## config.mk

```make
export PLATFORM = asap7
export DESIGN_NAME = change_dispenser_flat
export DESIGN_NICKNAME = d
export VERILOG_FILES = /design/src/rtl/change_dispenser_if.sv /design/src/rtl/change_dispenser.sv /design/src/flat_wrapper.sv
export SDC_FILE = /design/constraint.sdc
export NUM_CORES = 1
export LEC_CHECK = 0
export ABC_AREA = 0
export BUFFER_PORTS_ARGS = -buffer_cell BUFx4_ASAP7_75t_R
export CORE_AREA = 0.5 0.5 13.4 13.6
export CORNER = BC
export DETAILED_ROUTE_END_ITERATION = 8
export DIE_AREA = 0 0 13.9 14.1
export MAX_ROUTING_LAYER = M5
export PLACE_DENSITY = 0.53
export SLEW_MARGIN = 20
export SYNTH_ARGS = -nofsm -noshare
export SYNTH_HDL_FRONTEND = slang
export SYNTH_SLANG_ARGS = --single-unit
```

## constraint.sdc

```tcl
# times in ps, capacitances in fF
create_clock -name clk -period 478 [get_ports clk]
set_input_delay 0 -clock clk [delete_from_list [all_inputs] [get_ports clk]]
set_output_delay 0 -clock clk [all_outputs]
set_load 3 [all_outputs]
```

## src/rtl/change_dispenser_if.sv

```systemverilog
// rtl/change_dispenser_if.sv - Change request, coin hopper and tube inventory signal bundle
interface change_dispenser_if #(
  parameter int AMT_W = 5
);
  logic             chg_valid;
  logic [AMT_W-1:0] chg_amount;
  logic             chg_ready;
  logic [3:0]       eject;
  logic             eject_done;
  logic             refill;
  logic [1:0]       refill_sel;
  logic             done;
  logic             short;
  logic [AMT_W-1:0] remaining;
  logic [3:0]       tube_empty;

  modport master (
    output chg_valid, chg_amount, eject_done, refill, refill_sel,
    input  chg_ready, eject, done, short, remaining, tube_empty
  );

  modport slave (
    input  chg_valid, chg_amount, eject_done, refill, refill_sel,
    output chg_ready, eject, done, short, remaining, tube_empty
  );
endinterface

```

## src/rtl/change_dispenser.sv

```systemverilog
// rtl/change_dispenser.sv - Greedy coin change payout (Rs10/5/2/1) with hopper ack and tube inventory
module change_dispenser #(
  parameter int AMT_W       = 5,
  parameter int CNT_W       = 6,
  parameter int INIT_COUNT  = 20,
  parameter int PULSE_CYC   = 4,
  parameter int ACK_TIMEOUT = 255
) (
  input  logic              clk,
  input  logic              rst,
  change_dispenser_if.slave bus
);

  localparam int PC_W = $clog2(PULSE_CYC + 1);
  localparam int TM_W = $clog2(ACK_TIMEOUT + 1);
  localparam logic [PC_W-1:0]  PULSE_LAST = PC_W'(PULSE_CYC - 1);
  localparam logic [TM_W-1:0]  TIMER_LAST = TM_W'(ACK_TIMEOUT - 1);
  localparam logic [CNT_W-1:0] CNT_INIT   = CNT_W'(INIT_COUNT);
  localparam logic [CNT_W-1:0] CNT_MAX    = '1;

  typedef enum logic [2:0] {IDLE, SELECT, EJECT, WAIT_ACK, DONE} state_t;

  state_t           state, state_nxt;
  logic [AMT_W-1:0] rem;
  logic [1:0]       coin;
  logic [PC_W-1:0]  pulse_cnt;
  logic [TM_W-1:0]  timer;
  logic [CNT_W-1:0] count [4];
  logic             short_q;
  logic [AMT_W-1:0] remaining_q;
  logic [3:0]       empty_q;
  logic [1:0]       pick;
  logic             pick_found;
  logic             chg_ready_c;
  logic [3:0]       eject_c;
  logic             done_c;

  function automatic logic [AMT_W-1:0] coin_val(input logic [1:0] d);
    case (d)
      2'd3:    coin_val = AMT_W'(10);
      2'd2:    coin_val = AMT_W'(5);
      2'd1:    coin_val = AMT_W'(2);
      default: coin_val = AMT_W'(1);
    endcase
  endfunction

  // Ascending scan, so the last hit is the largest usable denomination.
  always_comb begin
    pick       = 2'd0;
    pick_found = 1'b0;
    for (int d = 0; d < 4; d++) begin
      if (coin_val(2'(d)) <= rem && count[d] != '0) begin
        pick       = 2'(d);
        pick_found = 1'b1;
      end
    end
  end

  always_ff @(posedge clk or negedge rst) begin
    if (!rst) state <= IDLE;
    else      state <= state_nxt;
  end

  always_comb begin
    state_nxt   = state;
    chg_ready_c = 1'b0;
    eject_c     = 4'b0000;
    done_c      = 1'b0;
    case (state)
      IDLE: begin
        chg_ready_c = 1'b1;
        if (bus.chg_valid) state_nxt = SELECT;
      end
      SELECT: begin
        state_nxt = (rem != '0 && pick_found) ? EJECT : DONE;
      end
      EJECT: begin
        eject_c = 4'b0001 << coin;
        if (pulse_cnt == PULSE_LAST) state_nxt = WAIT_ACK;
      end
      WAIT_ACK: begin
        // An ack arriving on the timeout cycle still counts as a paid coin.
        if (bus.eject_done)            state_nxt = SELECT;
        else if (timer == TIMER_LAST)  state_nxt = DONE;
      end
      DONE: begin
        done_c    = 1'b1;
        state_nxt = IDLE;
      end
      default: state_nxt = IDLE;
    endcase
  end

  always_ff @(posedge clk or negedge rst) begin
    if (!rst) begin
      rem         <= '0;
      coin        <= 2'd0;
      pulse_cnt   <= '0;
      timer       <= '0;
      short_q     <= 1'b0;
      remaining_q <= '0;
      for (int d = 0; d < 4; d++) begin
        count[d]   <= CNT_INIT;
        empty_q[d] <= (CNT_INIT == '0);
      end
    end else begin
      for (int d = 0; d < 4; d++) empty_q[d] <= (count[d] == '0);
      case (state)
        IDLE: begin
          if (bus.refill && count[bus.refill_sel] != CNT_MAX)
            count[bus.refill_sel] <= count[bus.refill_sel] + CNT_W'(1);
          if (bus.chg_valid) begin
            rem         <= bus.chg_amount;
            short_q     <= 1'b0;
            remaining_q <= '0;
          end
        end
        SELECT: begin
          coin      <= pick;
          pulse_cnt <= '0;
          if (rem != '0 && !pick_found) begin
            short_q     <= 1'b1;
            remaining_q <= rem;
          end
        end
        EJECT: begin
          pulse_cnt <= pulse_cnt + PC_W'(1);
          timer     <= '0;
        end
        WAIT_ACK: begin
          timer <= timer + TM_W'(1);
          if (bus.eject_done) begin
            rem         <= rem - coin_val(coin);
            count[coin] <= count[coin] - CNT_W'(1);
          end else if (timer == TIMER_LAST) begin
            short_q     <= 1'b1;
            remaining_q <= rem;
          end
        end
        default: ;
      endcase
    end
  end

  assign bus.chg_ready  = chg_ready_c;
  assign bus.eject      = eject_c;
  assign bus.done       = done_c;
  assign bus.short      = short_q;
  assign bus.remaining  = remaining_q;
  assign bus.tube_empty = empty_q;

endmodule
```

## src/flat_wrapper.sv

```systemverilog
// flat-port wrapper written by rule: the top's interface ports become plain ports
module change_dispenser_flat 
#(
  parameter int AMT_W       = 5,
  parameter int CNT_W       = 6,
  parameter int INIT_COUNT  = 20,
  parameter int PULSE_CYC   = 4,
  parameter int ACK_TIMEOUT = 255
)
  (clk, rst, bus_chg_valid, bus_chg_amount, bus_eject_done, bus_refill, bus_refill_sel, bus_chg_ready, bus_eject, bus_done, bus_short, bus_remaining, bus_tube_empty);
  change_dispenser_if #(.AMT_W(AMT_W)) bus_i ();
  input  logic clk;
  input  logic rst;
  input wire logic [$bits(bus_i.chg_valid)-1:0] bus_chg_valid;
  input wire logic [$bits(bus_i.chg_amount)-1:0] bus_chg_amount;
  input wire logic [$bits(bus_i.eject_done)-1:0] bus_eject_done;
  input wire logic [$bits(bus_i.refill)-1:0] bus_refill;
  input wire logic [$bits(bus_i.refill_sel)-1:0] bus_refill_sel;
  output wire logic [$bits(bus_i.chg_ready)-1:0] bus_chg_ready;
  output wire logic [$bits(bus_i.eject)-1:0] bus_eject;
  output wire logic [$bits(bus_i.done)-1:0] bus_done;
  output wire logic [$bits(bus_i.short)-1:0] bus_short;
  output wire logic [$bits(bus_i.remaining)-1:0] bus_remaining;
  output wire logic [$bits(bus_i.tube_empty)-1:0] bus_tube_empty;
  assign bus_i.chg_valid = bus_chg_valid;
  assign bus_i.chg_amount = bus_chg_amount;
  assign bus_i.eject_done = bus_eject_done;
  assign bus_i.refill = bus_refill;
  assign bus_i.refill_sel = bus_refill_sel;
  assign bus_chg_ready = bus_i.chg_ready;
  assign bus_eject = bus_i.eject;
  assign bus_done = bus_i.done;
  assign bus_short = bus_i.short;
  assign bus_remaining = bus_i.remaining;
  assign bus_tube_empty = bus_i.tube_empty;
  change_dispenser #(.AMT_W(AMT_W), .CNT_W(CNT_W), .INIT_COUNT(INIT_COUNT), .PULSE_CYC(PULSE_CYC), .ACK_TIMEOUT(ACK_TIMEOUT)) u_core (.clk(clk), .rst(rst), .bus(bus_i));
endmodule
```

## Word level (Yosys, flattened, before mapping)

Index checks and enable logic that the tools add are counted.
W data, S select, Z words.

- Word-level logic and storage cells: 123
- Bits in registers: 55
- Output and inout port bits: 16
- Input port bits: 12

- Add/subtract/negate cells: 5
- Reductions and logical operators: 28
- Bitwise operators: 2
- Shifts and indexed selects: 1
- Mux-type cells: 49
- $lt $le $gt $ge: 8
- Eq/ne operators: 18

Operators with widths:

| operator | number |
|---|---|
| $bwmux W24 | 2 |
| $mux W24 | 2 |
| $pmux W24 S2 | 1 |
| $mux W5 | 8 |
| $mux W6 | 6 |
| $bmux W6 S2 | 2 |
| $demux W6 S2 | 2 |
| $logic_not A6 Y1 | 4 |
| $reduce_bool A6 Y1 | 4 |
| $pmux W8 S2 | 1 |
| $mux W3 | 5 |
| $pmux W5 S3 | 1 |
| $pmux W3 S4 | 1 |
| $pmux W4 S3 | 1 |
| $mux W1 | 11 |
| $pmux W5 S2 | 1 |
| $eq A3 B2 Y1 const B | 3 |
| $logic_and A1 B1 Y1 | 9 |
| $reduce_and A3 Y1 | 3 |
| $add A8 B1 Y8 const B | 1 |
| $eq A8 B8 Y1 const B | 1 |
| $ne A2 B1 Y1 const B | 4 |
| $add A6 B1 Y6 const B | 1 |
| $ge A3 B3 Y1 const B | 2 |
| 27 further kinds | 35 |

## Logic depth before layout (Yosys ltp)

Gate-level depths: netlist of run 1.

- Word-level depth: 10
- Mapped depth: 10
- Depth with buffers taken out: 8

## Worst setup path before layout of run 1

OpenSTA, ideal clock, no wires.

- Path kind: register to register
- Start: register u_core.state[1]
- End: register u_core.count[16] in the netlist's numbering
- Period minus slack after synthesis: 243.1 ps
- Slack: 234.9 ps
- Setup time: 14.7 ps
- Cell stages (with the launch flop): 9
- Data required time: 463.3 ps
- Buffers on the path: 1
- Data arrival time: 228.4 ps
- Cell sequence: DFFASRHQNx1 -> INVx1 -> AND3x1 -> AND3x1 -> INVx1 -> AO22x1 -> BUFx3 -> NAND2x1 -> OA21x2

- Word-level cells in the longest chain between the ends: 3
- Elaborated cells between the ends (all ways): 7
- Classes of those cells: 3 x eq/ne; 1 x mux; 3 x reduce/logical

RTL lines:

| element | line | source |
|---|---|---|
| start, declared | change_dispenser.sv:23 | `state_t state, state_nxt;` |
| start signal, assigned | change_dispenser.sv:61 | `else state <= state_nxt;` |
| $eq A3 B2 Y1 or $logic_not A3 Y1 (tied branches) | change_dispenser.sv:108 | `case (state)` |
| $ne A2 B2 Y1 (no line) (tied with other cells) | - |  |
| $reduce_and A3 Y1 (no line) | - |  |
| end signal, assigned by index | change_dispenser.sv:111 | `count[bus.refill_sel] <= count[bus.refill_sel] + CNT_W'(1);` |
| end signal, assigned by index | change_dispenser.sv:134 | `count[coin] <= count[coin] - CNT_W'(1);` |
| end, declared | change_dispenser.sv:28 | `logic [CNT_W-1:0] count [4];` |

Parallel ways exist; a longest one is shown, timed or not.
A chain may end at the register's enable or synchronous reset.

## Worst setup path after layout of run 1

- Start: register u_core.state[0]
- End: register u_core.count[12] in the netlist's numbering

Same word-level chain as after synthesis.

==> results.json, run 1 <==
{
  "outcome": "finished clean",
  "ys_types": 36,
  "port_buffers": 27,
  "ys_ff_latch": 55,
  "dr.pass1.iters": 4,
  "final_cell_mix": "DFFASRHQNx1 (55), TIEHIx1 (55), INVx1 (51)",
  "cts-resized-gates": 0,
  "die_w_um": 13.9,
  "hpwlAfterDp_um": 918,
  "rows": 48,
  "max_freq_mhz": 2900,
  "final_net_count": 524,
  "insertedDiodeCount": 0,
  "routedWlPerCell_um": 2.10,
  "cap_violations": 0,
  "path_delay_family": "simple AND/OR/NAND/NOR gates",
  "cts_buffers": 5,
  "grt_max_degree": 48,
  "hold_class": "in -> reg",
  "drc": 0,
  "max-clock-path-buffers": 2,
  "setup_viol": 0,
  "final_cell_area_um2": 64.7,
  "powerDensity_mw_per_mm2": 17700,
  "fin_crit_sh_pct": 72.2,
  "drive_gt1_share_pct": 29.2,
  "worst_slack_ps": 133,
  "worst_path_max_delay_cell": "DFFASRHQNx1",
  "cts_tree": "done",
  "p_leak_nw": 31.3,
  "yosysWarningCount": 1,
  "critPathMaxStageDelay_ps": 79,
  "worstMarginPinSlew_ps": 157,
  "crit_type": "reg -> reg",
  "synthFlopType": "DFFASRHQNx1",
  "critPathMaxFanout": 24,
  "overflow": 0,
  "slew_headroom_pct": 51.0,
  "fillers": 876,
  "syn-cell-area_um2": 55.7,
  "die_area_um2": 196,
  "crit_path_start_kind": "flip-flop",
  "path_cells": "INVx2, AND3x1, AND3x1, INVx1, AO22x1, NAND2x1, OA21x2",
  "path_buf_inv": 2,
  "dpl_cell_area_um2": 61.9,
  "gp_congestion": 0.614,
  "area_growth_pct": 16.2,
  "clk_latency_ps": 48,
  "cp.required_ps": 511,
  "avgSynthCellArea_um2": 0.134,
  "placed_cells": 573,
  "hold_viol_final": 0,
  "fin_crit_ps": 345,
  "worstSetupEndpointType": "flip-flop",
  "netlist_instances": 415,
  "grt_usage_pct": 10.7,
  "vias_per_cell": 6.84,
  "grt_pass1_vias": 3725,
  "synth_sequential_area_ratio_pct": 37.5,
  "core-area_um2": 167,
  "async_reset_ff_share_pct": 100,
  "routed_wl_mm": 1.27,
  "drv_slew": 0,
  "tns_ps": 0,
  "antenna_left": 0,
  "clk_pin_slew_ps": 26,
  "power_mw": 1.14,
  "initial_core_util_pct": 33.4,
  "pin_count": 28,
  "drtIter0Drc": 69,
  "cts_max_level": 2,
  "root_buffer": "BUFx4",
  "worst_ir_drop_vdd_mv": 3.56,
  "finalClockSkew_ps": 5.12,
  "grt_pass1_wl_mm": 1.99,
  "die_h_um": 14.1,
  "cts.sinks": 55,
  "arrival_ps": 378,
  "stdcell_count": 607,
  "place_ws_ps": 146,
  "path_common_cell": "AND3x1",
  "via_count": 4151,
  "rsz0062_at_grt": "no"
}
[layout make-up]
type	instances	area, um^2	area share [%]
multi-input cells	286	30.6	47.4
flip-flops and latches	55	20.8	32.2
repair buffers	53	4.65	7.19
well taps	96	2.80	4.33
inverters	54	2.41	3.72
tie cells	55	2.41	3.72
clock buffers	6	0.744	1.15
clock inverters	2	0.204	0.315
[where the power goes]
group          switching, mW  internal, mW  total [mW]
Combinational          0.327         0.321       0.647
Clock                 0.0621        0.0431       0.105
Sequential             0.129         0.263       0.392
Total                  0.517         0.627        1.14
[repair_timing]
item | 4_1_cts | 5_1_grt
hold endpoints to repair | 66 | 0
setup buffers | 0 | 0
setup endpoints to repair | 0 | 0
hold buffers | 26 | 0
[path summary, 6_finish.rpt]
kind,slack [ps],start,depth (start not counted),end
min reg2reg,39,u_core.bus.remaining[4]$_DFFE_PN0P_,1,u_core.bus.remaining[4]$_DFFE_PN0P_
max,133,u_core.state[0]$_DFFE_PN0P_,7,u_core.count[12]$_DFFE_PN0P_
min,5,bus_chg_amount[3],5,u_core.rem[3]$_DFFE_PN0P_
max in group asynchronous,411,rst,5,u_core.state[2]$_DFFE_PN0P_
min in group asynchronous,10,rst,5,u_core.count[2]$_DFFE_PN1P_
max reg2reg,133,u_core.state[0]$_DFFE_PN0P_,7,u_core.count[12]$_DFFE_PN0P_
[per-stage QoR]
step	hold slack [ps]	util (%)
final	4.66	38.8
after global routing	3.62	38.8
after CTS	4.10	38.8
after detailed placement	22.0	37.1
after global placement	22.0	37.1
after floorplan	-25.8	-
[worst register-to-register path, stage by stage, from the launching register on]
cell and delay (ps):
DFFASRHQNx1 79, INVx2 34, AND3x1 73, AND3x1 49, INVx1 14, AO22x1 48, NAND2x1 18, OA21x2 18
[synth_stat cells, types with 2 or more instances]
| library cell | number | area share (%) |
|---|---|---|
| AO21x1 | 31 | 4.9 |
| AND4x1 | 4 | 0.73 |
| AOI221x1 | 5 | 1.8 |
| FAx1 | 2 | 0.73 |
| AO22x1 | 9 | 2.1 |
| AOI22x1 | 3 | 0.79 |
| OA21x2 | 25 | 4.6 |
| OR3x1 | 15 | 2.4 |
| AOI21x1 | 12 | 2.5 |
| BUFx3 | 5 | 0.79 |
| AND2x2 | 17 | 2.7 |
| NOR2x1 | 18 | 2.8 |
| OR2x2 | 6 | 0.94 |
| XNOR2x2 | 4 | 1.2 |
| OA211x2 | 17 | 3.6 |
| OAI21x1 | 14 | 2.9 |
| AO32x1 | 14 | 2.9 |
| DFFASRHQNx1 | 55 | 37 |
| INVx2 | 3 | 0.31 |
| INVx1 | 51 | 4.0 |
| OR4x1 | 6 | 1.1 |
| OAI22x1 | 4 | 1.0 |
| AO211x2 | 4 | 1.7 |
| AND3x1 | 20 | 3.1 |
| XOR2x2 | 8 | 2.3 |
| NAND2x1 | 42 | 6.6 |
| BUFx2 | 12 | 1.6 |
[sequential cells by signal, summed over array words and instances (netlist names)]
register / flops
u_core.count: 24
u_core.timer: 8
u_core.bus.remaining: 5
u_core.rem: 5
u_core.bus.tube_empty: 4
u_core.pulse_cnt: 3
u_core.state: 3
u_core.coin: 2
u_core.bus.short: 1
[layer usage]
metal,part of all wire (%),wire length (um),global-route usage (%),up-vias
M4,5.9,75,1.62,26
M7,0,0,-,-
M6,0,0,-,0
M2,43,544,20.3,2340
M5,1.7,22,1.75,0
M1,-,-,-,1585
M3,50,630,16.3,200
[cell families after synthesis]
family                   after synthesis  synth area share, %
XOR/XNOR                              12                 3.46
flip-flops                            55                 37.5
AND/OR/NAND/NOR                      131                 21.0
adder cells (fa/ha/maj)                2                0.733
other                                  1               0.0786
AO/OA/AOI/OAI                        141                 29.9
buffers and inverters                 73                 7.41
(Power assumes the default switching activity.)
==> run 2, diff against run 1 <==
--- a/config.mk
+++ b/config.mk
@@ -12,7 +12,7 @@
 export DETAILED_ROUTE_END_ITERATION = 8
 export DIE_AREA = 0 0 13.9 14.1
 export MAX_ROUTING_LAYER = M5
-export PLACE_DENSITY = 0.53
+export PLACE_DENSITY = 0.54
 export SLEW_MARGIN = 20
 export SYNTH_ARGS = -nofsm -noshare
 export SYNTH_HDL_FRONTEND = slang
==> constraint.sdc (replaced) <==
# times in ps, capacitances in fF
create_clock -name clk -period 295 [get_ports clk]
set_input_delay 0 -clock clk [delete_from_list [all_inputs] [get_ports clk]]
set_output_delay 0 -clock clk [all_outputs]
set_load 3 [all_outputs]
==> run 2 against run 1 <==
  * Global-route usage grew 0.18 points
  * Worst hold slack lost 0.093 ps
  * Sequential power is 56% higher
  * Routed wire length up 3.5%
  * Final cell count up 1.3%
  * Die area did not move
  * Via count grew 3.3%
  * Clock power increased by 45%
  * Sequential cell count did not move
  * Setup slack worse by 120 ps
  * Clock-buffer cell count did not move
  * Highest routed layer unchanged
==> results.json, run 2 (synthesis results as in run 1) <==
{
  "outcome": "finished clean",
  "routed_wl_mm": 1.32,
  "gp_congestion": 0.621,
  "cts_setup_buffers": 0,
  "rsz0062_at_grt": "no",
  "finalClockSkew_ps": 3.86,
  "final_cell_mix": "DFFASRHQNx1 (55), TIEHIx1 (55), INVx1 (51)",
  "regMostFlops": "u_core.count",
  "area_growth_pct": 17.3,
  "fillers": 869,
  "whs_ps": 4.56,
  "pin_count": 28,
  "grt_pass1_wl_mm": 2.02,
  "tns_ps": 0,
  "cts_max_level": 2,
  "dr.pass1.iters": 4,
  "cts.sinks": 55,
  "cts_tree": "done",
  "drive_gt1_share_pct": 30.3,
  "initial_core_util_pct": 33.4,
  "seqPwrFrac_pct": 32.7,
  "die_w_um": 13.9,
  "die_area_um2": 196,
  "drtIter0Drc": 124,
  "crit_type": "reg -> reg",
  "switching_share_pct": 45.4,
  "drv_slew": 0,
  "reg_top3": "u_core.count: 24 flops, u_core.timer: 8 flops",
  "hpwlAfterDp_um": 956,
  "root_buffer": "BUFx4",
  "vias_per_cell": 6.98,
  "fin_crit_sh_pct": 94.5,
  "grt_pass1_vias": 3843,
  "cts_buffers": 5,
  "hold_class": "in -> reg",
  "worstSetupEndpointType": "flip-flop",
  "setup_viol": 0,
  "worst_ir_drop_vdd_mv": 4.78,
  "fin_crit_ps": 279,
  "insertedDiodeCount": 0,
  "internal-power_mw": 1.02,
  "final_net_count": 532,
  "cap_violations": 0,
  "hold_buffers": 26,
  "overflow": 0,
  "die_h_um": 14.1,
  "clk_latency_ps": 47,
  "core-area_um2": 167,
  "critPathMaxFanout": 12,
  "crit_path_start_kind": "flip-flop",
  "p_leak_nw": 31.8,
  "hold_viol_final": 0,
  "cts-resized-gates": 0,
  "slew_headroom_pct": 50.2,
  "largest_reg_flops": 24,
  "port_buffers": 27,
  "worstMarginPinSlew_ps": 159,
  "pwr-share-comb_pct": 59.1,
  "cp.required_ps": 329,
  "rows": 48,
  "powerDensity_mw_per_mm2": 28500,
  "max-clock-path-buffers": 2,
  "clkPwrFrac_pct": 8.2,
  "grt_max_degree": 48,
  "clk_pin_slew_ps": 25,
  "drc": 0,
  "max_freq_mhz": 3590,
  "routedWlPerCell_um": 2.14,
  "netSwitchingPower_mw": 0.845,
  "finalCoreUtilization_pct": 39.2,
  "arrival_ps": 313,
  "via_count": 4290,
  "grt_usage_pct": 10.8,
  "antenna_left": 0
}
-- run 2: cell count changes in the layout (fill, tap and decap cells not counted), sizes merged --
cell | previous run | this run
BUF | 59 | 67
-- run 2: metal layers --
metal  track usage [%]  wire [um]  vias to the layer above  part of all wire (%)
M5                1.95         28                        0                   2.1
M6                   -          0                        0                     0
M3                17.0        664                      192                    50
M7                   -          0                        -                     0
M1                   -          -                     1601                     -
M2                19.9        551                     2467                    42
M4                1.60         72                       30                   5.5
-- run 2: worst max-delay path, cell delays in order, from the launching register on --
cell	delay, ps
DFFASRHQNx1	71
INVx2	13
AND3x1	43
AND3x1	37
INVx1	14
AO22x1	49
NAND2x1	17
OA21x2	17
-- run 2: final cells by class --
cell class	instances	area [um^2]	share of cell area [%]
timing repair buffer	61	5.41	8.28
tie	55	2.41	3.68
clock buffer	6	0.583	0.893
clock inverter	2	0.204	0.313
sequential	55	20.8	31.9
multi-input combinational	286	30.6	46.9
inverter	54	2.41	3.68
tap	96	2.80	4.29
-- run 2: path summary, 6_finish.rpt --
kind	start	end	slack, ps	cells after the start
max in group asynchronous	rst	u_core.count[15]$_DFFE_PN0P_	230	5
worst max-delay path	u_core.state[0]$_DFFE_PN0P_	u_core.count[22]$_DFFE_PN1P_	16	7
worst min register to register	u_core.bus.remaining[1]$_DFFE_PN0P_	u_core.bus.remaining[1]$_DFFE_PN0P_	39	1
worst max register to register	u_core.state[0]$_DFFE_PN0P_	u_core.count[22]$_DFFE_PN1P_	16	7
min in group asynchronous	rst	u_core.count[2]$_DFFE_PN1P_	11	5
worst min-delay path	bus_chg_amount[2]	u_core.rem[2]$_DFFE_PN0P_	5	5
-- run 2: power groups by stage --
stage                     Clock (mW)  Sequential (mW)  Combinational, mW
final                          0.152            0.610               1.10
after global routing           0.163            0.620               1.14
after CTS                      0.156            0.610               1.10
after detailed placement           0            0.619               1.07
after global placement             0            0.619               1.07
after floorplan                    0            0.576              0.945
-- run 2: metrics by stage --
step / setup WS, ps / power [mW] / instance area, um^2 / std cells
5_1_grt: 6.69 / 1.93 / 65.3 / 615
2_1_floorplan: 51.9 / 1.52 / 58.0 / 469
4_1_cts: 18.6 / 1.86 / 65.3 / 615
3_3_place_gp: 26.0 / 1.68 / 62.6 / 581
6_report: 16.3 / 1.86 / 65.3 / 615
3_5_place_dp: 23.4 / 1.69 / 62.6 / 581
==> run 3, diff against run 2 <==
--- a/config.mk
+++ b/config.mk
@@ -12,7 +12,7 @@
 export DETAILED_ROUTE_END_ITERATION = 8
 export DIE_AREA = 0 0 13.9 14.1
 export MAX_ROUTING_LAYER = M5
-export PLACE_DENSITY = 0.54
+export PLACE_DENSITY = 0.53
 export SLEW_MARGIN = 20
 export SYNTH_ARGS = -nofsm -noshare
 export SYNTH_HDL_FRONTEND = slang
==> constraint.sdc (replaced) <==
# times in ps, capacitances in fF
create_clock -name clk -period 280 [get_ports clk]
set_input_delay 0 -clock clk [delete_from_list [all_inputs] [get_ports clk]]
set_output_delay 0 -clock clk [all_outputs]
set_load 3 [all_outputs]
==> run 3 against run 2 <==
  * Clock-buffer cell count is 1 lower
  * Die area unchanged
  * Critical path depth stayed put
  * Sequential power grew 3%
  * Setup slack worse by 7.9 ps
  * Clock power grew 9.9%
  * Global-route usage shrank 0.14 points
  * Critical path type unchanged
  * Largest cell class unchanged
  * Highest routed layer unchanged
==> results.json, run 3 (synthesis results as in run 1) <==
{
  "outcome": "finished clean",
  "fin_crit_sh_pct": 97.0,
  "hold_end": "u_core.rem[3]$_DFFE_PN0P_",
  "cts-resized-gates": 0,
  "max_freq_mhz": 3680,
  "drive_gt1_share_pct": 31.6,
  "setup_viol": 0,
  "cp.required_ps": 317,
  "root_buffer": "BUFx4",
  "worstRegToRegCells": 7,
  "grt_usage_pct": 10.7,
  "whs_path_depth": 5,
  "die_w_um": 13.9,
  "whs_ps": 3.98,
  "via_count": 4317,
  "arrival_ps": 308,
  "route.m4.wl_um": 76,
  "final_net_count": 542,
  "grt_max_degree": 49,
  "routed_wl_mm": 1.29,
  "path_cells": "INVx2, OA211x2, OR4x1, OR4x2, XOR2x2, AO32x1, OA21x2",
  "max-clock-path-buffers": 2,
  "worst_path_max_delay_cell": "DFFASRHQNx1",
  "pin_count": 28,
  "overflow": 0,
  "hold_viol_final": 0,
  "area_growth_pct": 19.4,
  "drc": 0,
  "vias_per_cell": 6.91,
  "cts.sinks": 55,
  "regMostFlops": "u_core.count",
  "power_mw": 1.98,
  "grt_pass1_wl_mm": 2.01,
  "cts_tree": "done",
  "r2r_setup_slack_ps": 8,
  "place_ws_ps": 10.8,
  "routedWlPerCell_um": 2.07,
  "clk_latency_ps": 48,
  "r2r-start": "u_core.coin[0]$_DFFE_PN0P_",
  "crit_path_start_kind": "flip-flop",
  "cap_violations": 0,
  "core-area_um2": 167,
  "cts_buffers": 5,
  "cts_max_level": 2,
  "slew_headroom_pct": 49.0,
  "worst_ir_drop_vdd_mv": 4.70,
  "critPathMaxStageDelay_ps": 60,
  "hold_class": "in -> reg",
  "die_area_um2": 196,
  "reg_top3": "u_core.count: 24 flops, u_core.timer: 8 flops",
  "insertedDiodeCount": 0,
  "crit_type": "reg -> reg",
  "wl_m2_um": 553,
  "critPathMaxFanout": 11,
  "tns_ps": 0,
  "min_from": "bus_chg_amount[3]",
  "finalClockSkew_ps": 4.63,
  "port_buffers": 27,
  "final_cell_mix": "DFFASRHQNx1 (55), TIEHIx1 (55), INVx1 (51)",
  "r2r_end": "u_core.count[11]$_DFFE_PN0P_",
  "fin_crit_ps": 272,
  "rsz0062_at_grt": "no",
  "gp_congestion": 0.597,
  "dr.pass1.iters": 3,
  "worst_slack_ps": 8.38,
  "worstSetupEndpointType": "flip-flop",
  "die_h_um": 14.1,
  "wl_m3_um": 640,
  "worstMarginPinSlew_ps": 163,
  "largest_reg_flops": 24,
  "powerDensity_mw_per_mm2": 29800,
  "initial_core_util_pct": 33.4,
  "finalCoreUtilization_pct": 39.9,
  "drtIter0Drc": 121,
  "grt_pass1_vias": 3848,
  "hpwlAfterDp_um": 932,
  "clk_pin_slew_ps": 26,
  "p_leak_nw": 32.8,
  "antenna_left": 0,
  "drv_slew": 0,
  "rows": 48
}
-- run 3: changes by cell type in the layout (fill, tap and decap cells not counted) --
cell	before	now
BUFx3	7	17
BUFx2	27	26
CKINVDCx6p67	0	1
INVx4	0	1
INVx5	2	1
-- run 3: cell type report --
type,count,area [um^2]
multi-input combinational,286,30.6
fill,876,100
sequential,55,20.8
timing repair buffer,71,6.28
clock buffer,5,0.510
tie,55,2.41
clock inverter,3,0.539
tap,96,2.80
inverter,54,2.41
-- run 3: report_power, final --
part           leakage [nW]  internal (mW)  switching, mW  total, mW
clock                 0.643         0.0536          0.114      0.167
sequential             6.30          0.449          0.177      0.626
combinational          25.9          0.586          0.602       1.19
total                  32.8           1.09          0.893       1.98
-- run 3: worst max path at each step --
stage | startpoint | endpoint
6_report | u_core.coin[0]$_DFFE_PN0P_ | u_core.count[11]$_DFFE_PN0P_
5_1_grt | u_core.coin[0]$_DFFE_PN0P_ | u_core.count[17]$_DFFE_PN0P_
4_1_cts | u_core.coin[0]$_DFFE_PN0P_ | u_core.count[17]$_DFFE_PN0P_
3_5_place_dp | u_core.coin[0]$_DFFE_PN0P_ | u_core.count[11]$_DFFE_PN0P_
3_3_place_gp | u_core.coin[0]$_DFFE_PN0P_ | u_core.count[11]$_DFFE_PN0P_
2_1_floorplan | u_core.state[1]$_DFFE_PN0P_ | u_core.count[16]$_DFFE_PN1P_
-- run 3: timing repair --
| action | CTS | global route |
|---|---|---|
| setup endpoints to repair | 0 | 3 |
| hold buffers | 26 | 0 |
| endpoints found under the hold margin | 66 | 0 |
| setup buffers | 0 | 3 |
-- run 3: per-layer routing --
layer | vias up | share of wire, % | track usage (%)
M4 | 27 | 5.9 | 1.56
M3 | 212 | 50 | 16.5
M1 | 1621 | - | -
M6 | 0 | 0 | -
M2 | 2457 | 43 | 20.3
M5 | 0 | 1.6 | 1.60
M7 | - | 0 | -
-- run 3: worst max-delay path: cells and delay by family, from the launching register on --
| kind | cells | cell delay, ps |
|---|---|---|
| AOI/OAI and AO/OA | 3 | 70 |
| xor gates and xnor gates | 1 | 27 |
| DFF | 1 | 60 |
| buffers and inverters | 1 | 22 |
| and+or+nand+nor | 2 | 79 |
-- run 3: through the flow --
step | cells | area, um^2
finish | 625 | 66.4
detailed placement | 588 | 63.2
global route | 625 | 66.4
global placement | 588 | 63.2
floorplan | 469 | 58.0
CTS | 622 | 66.2
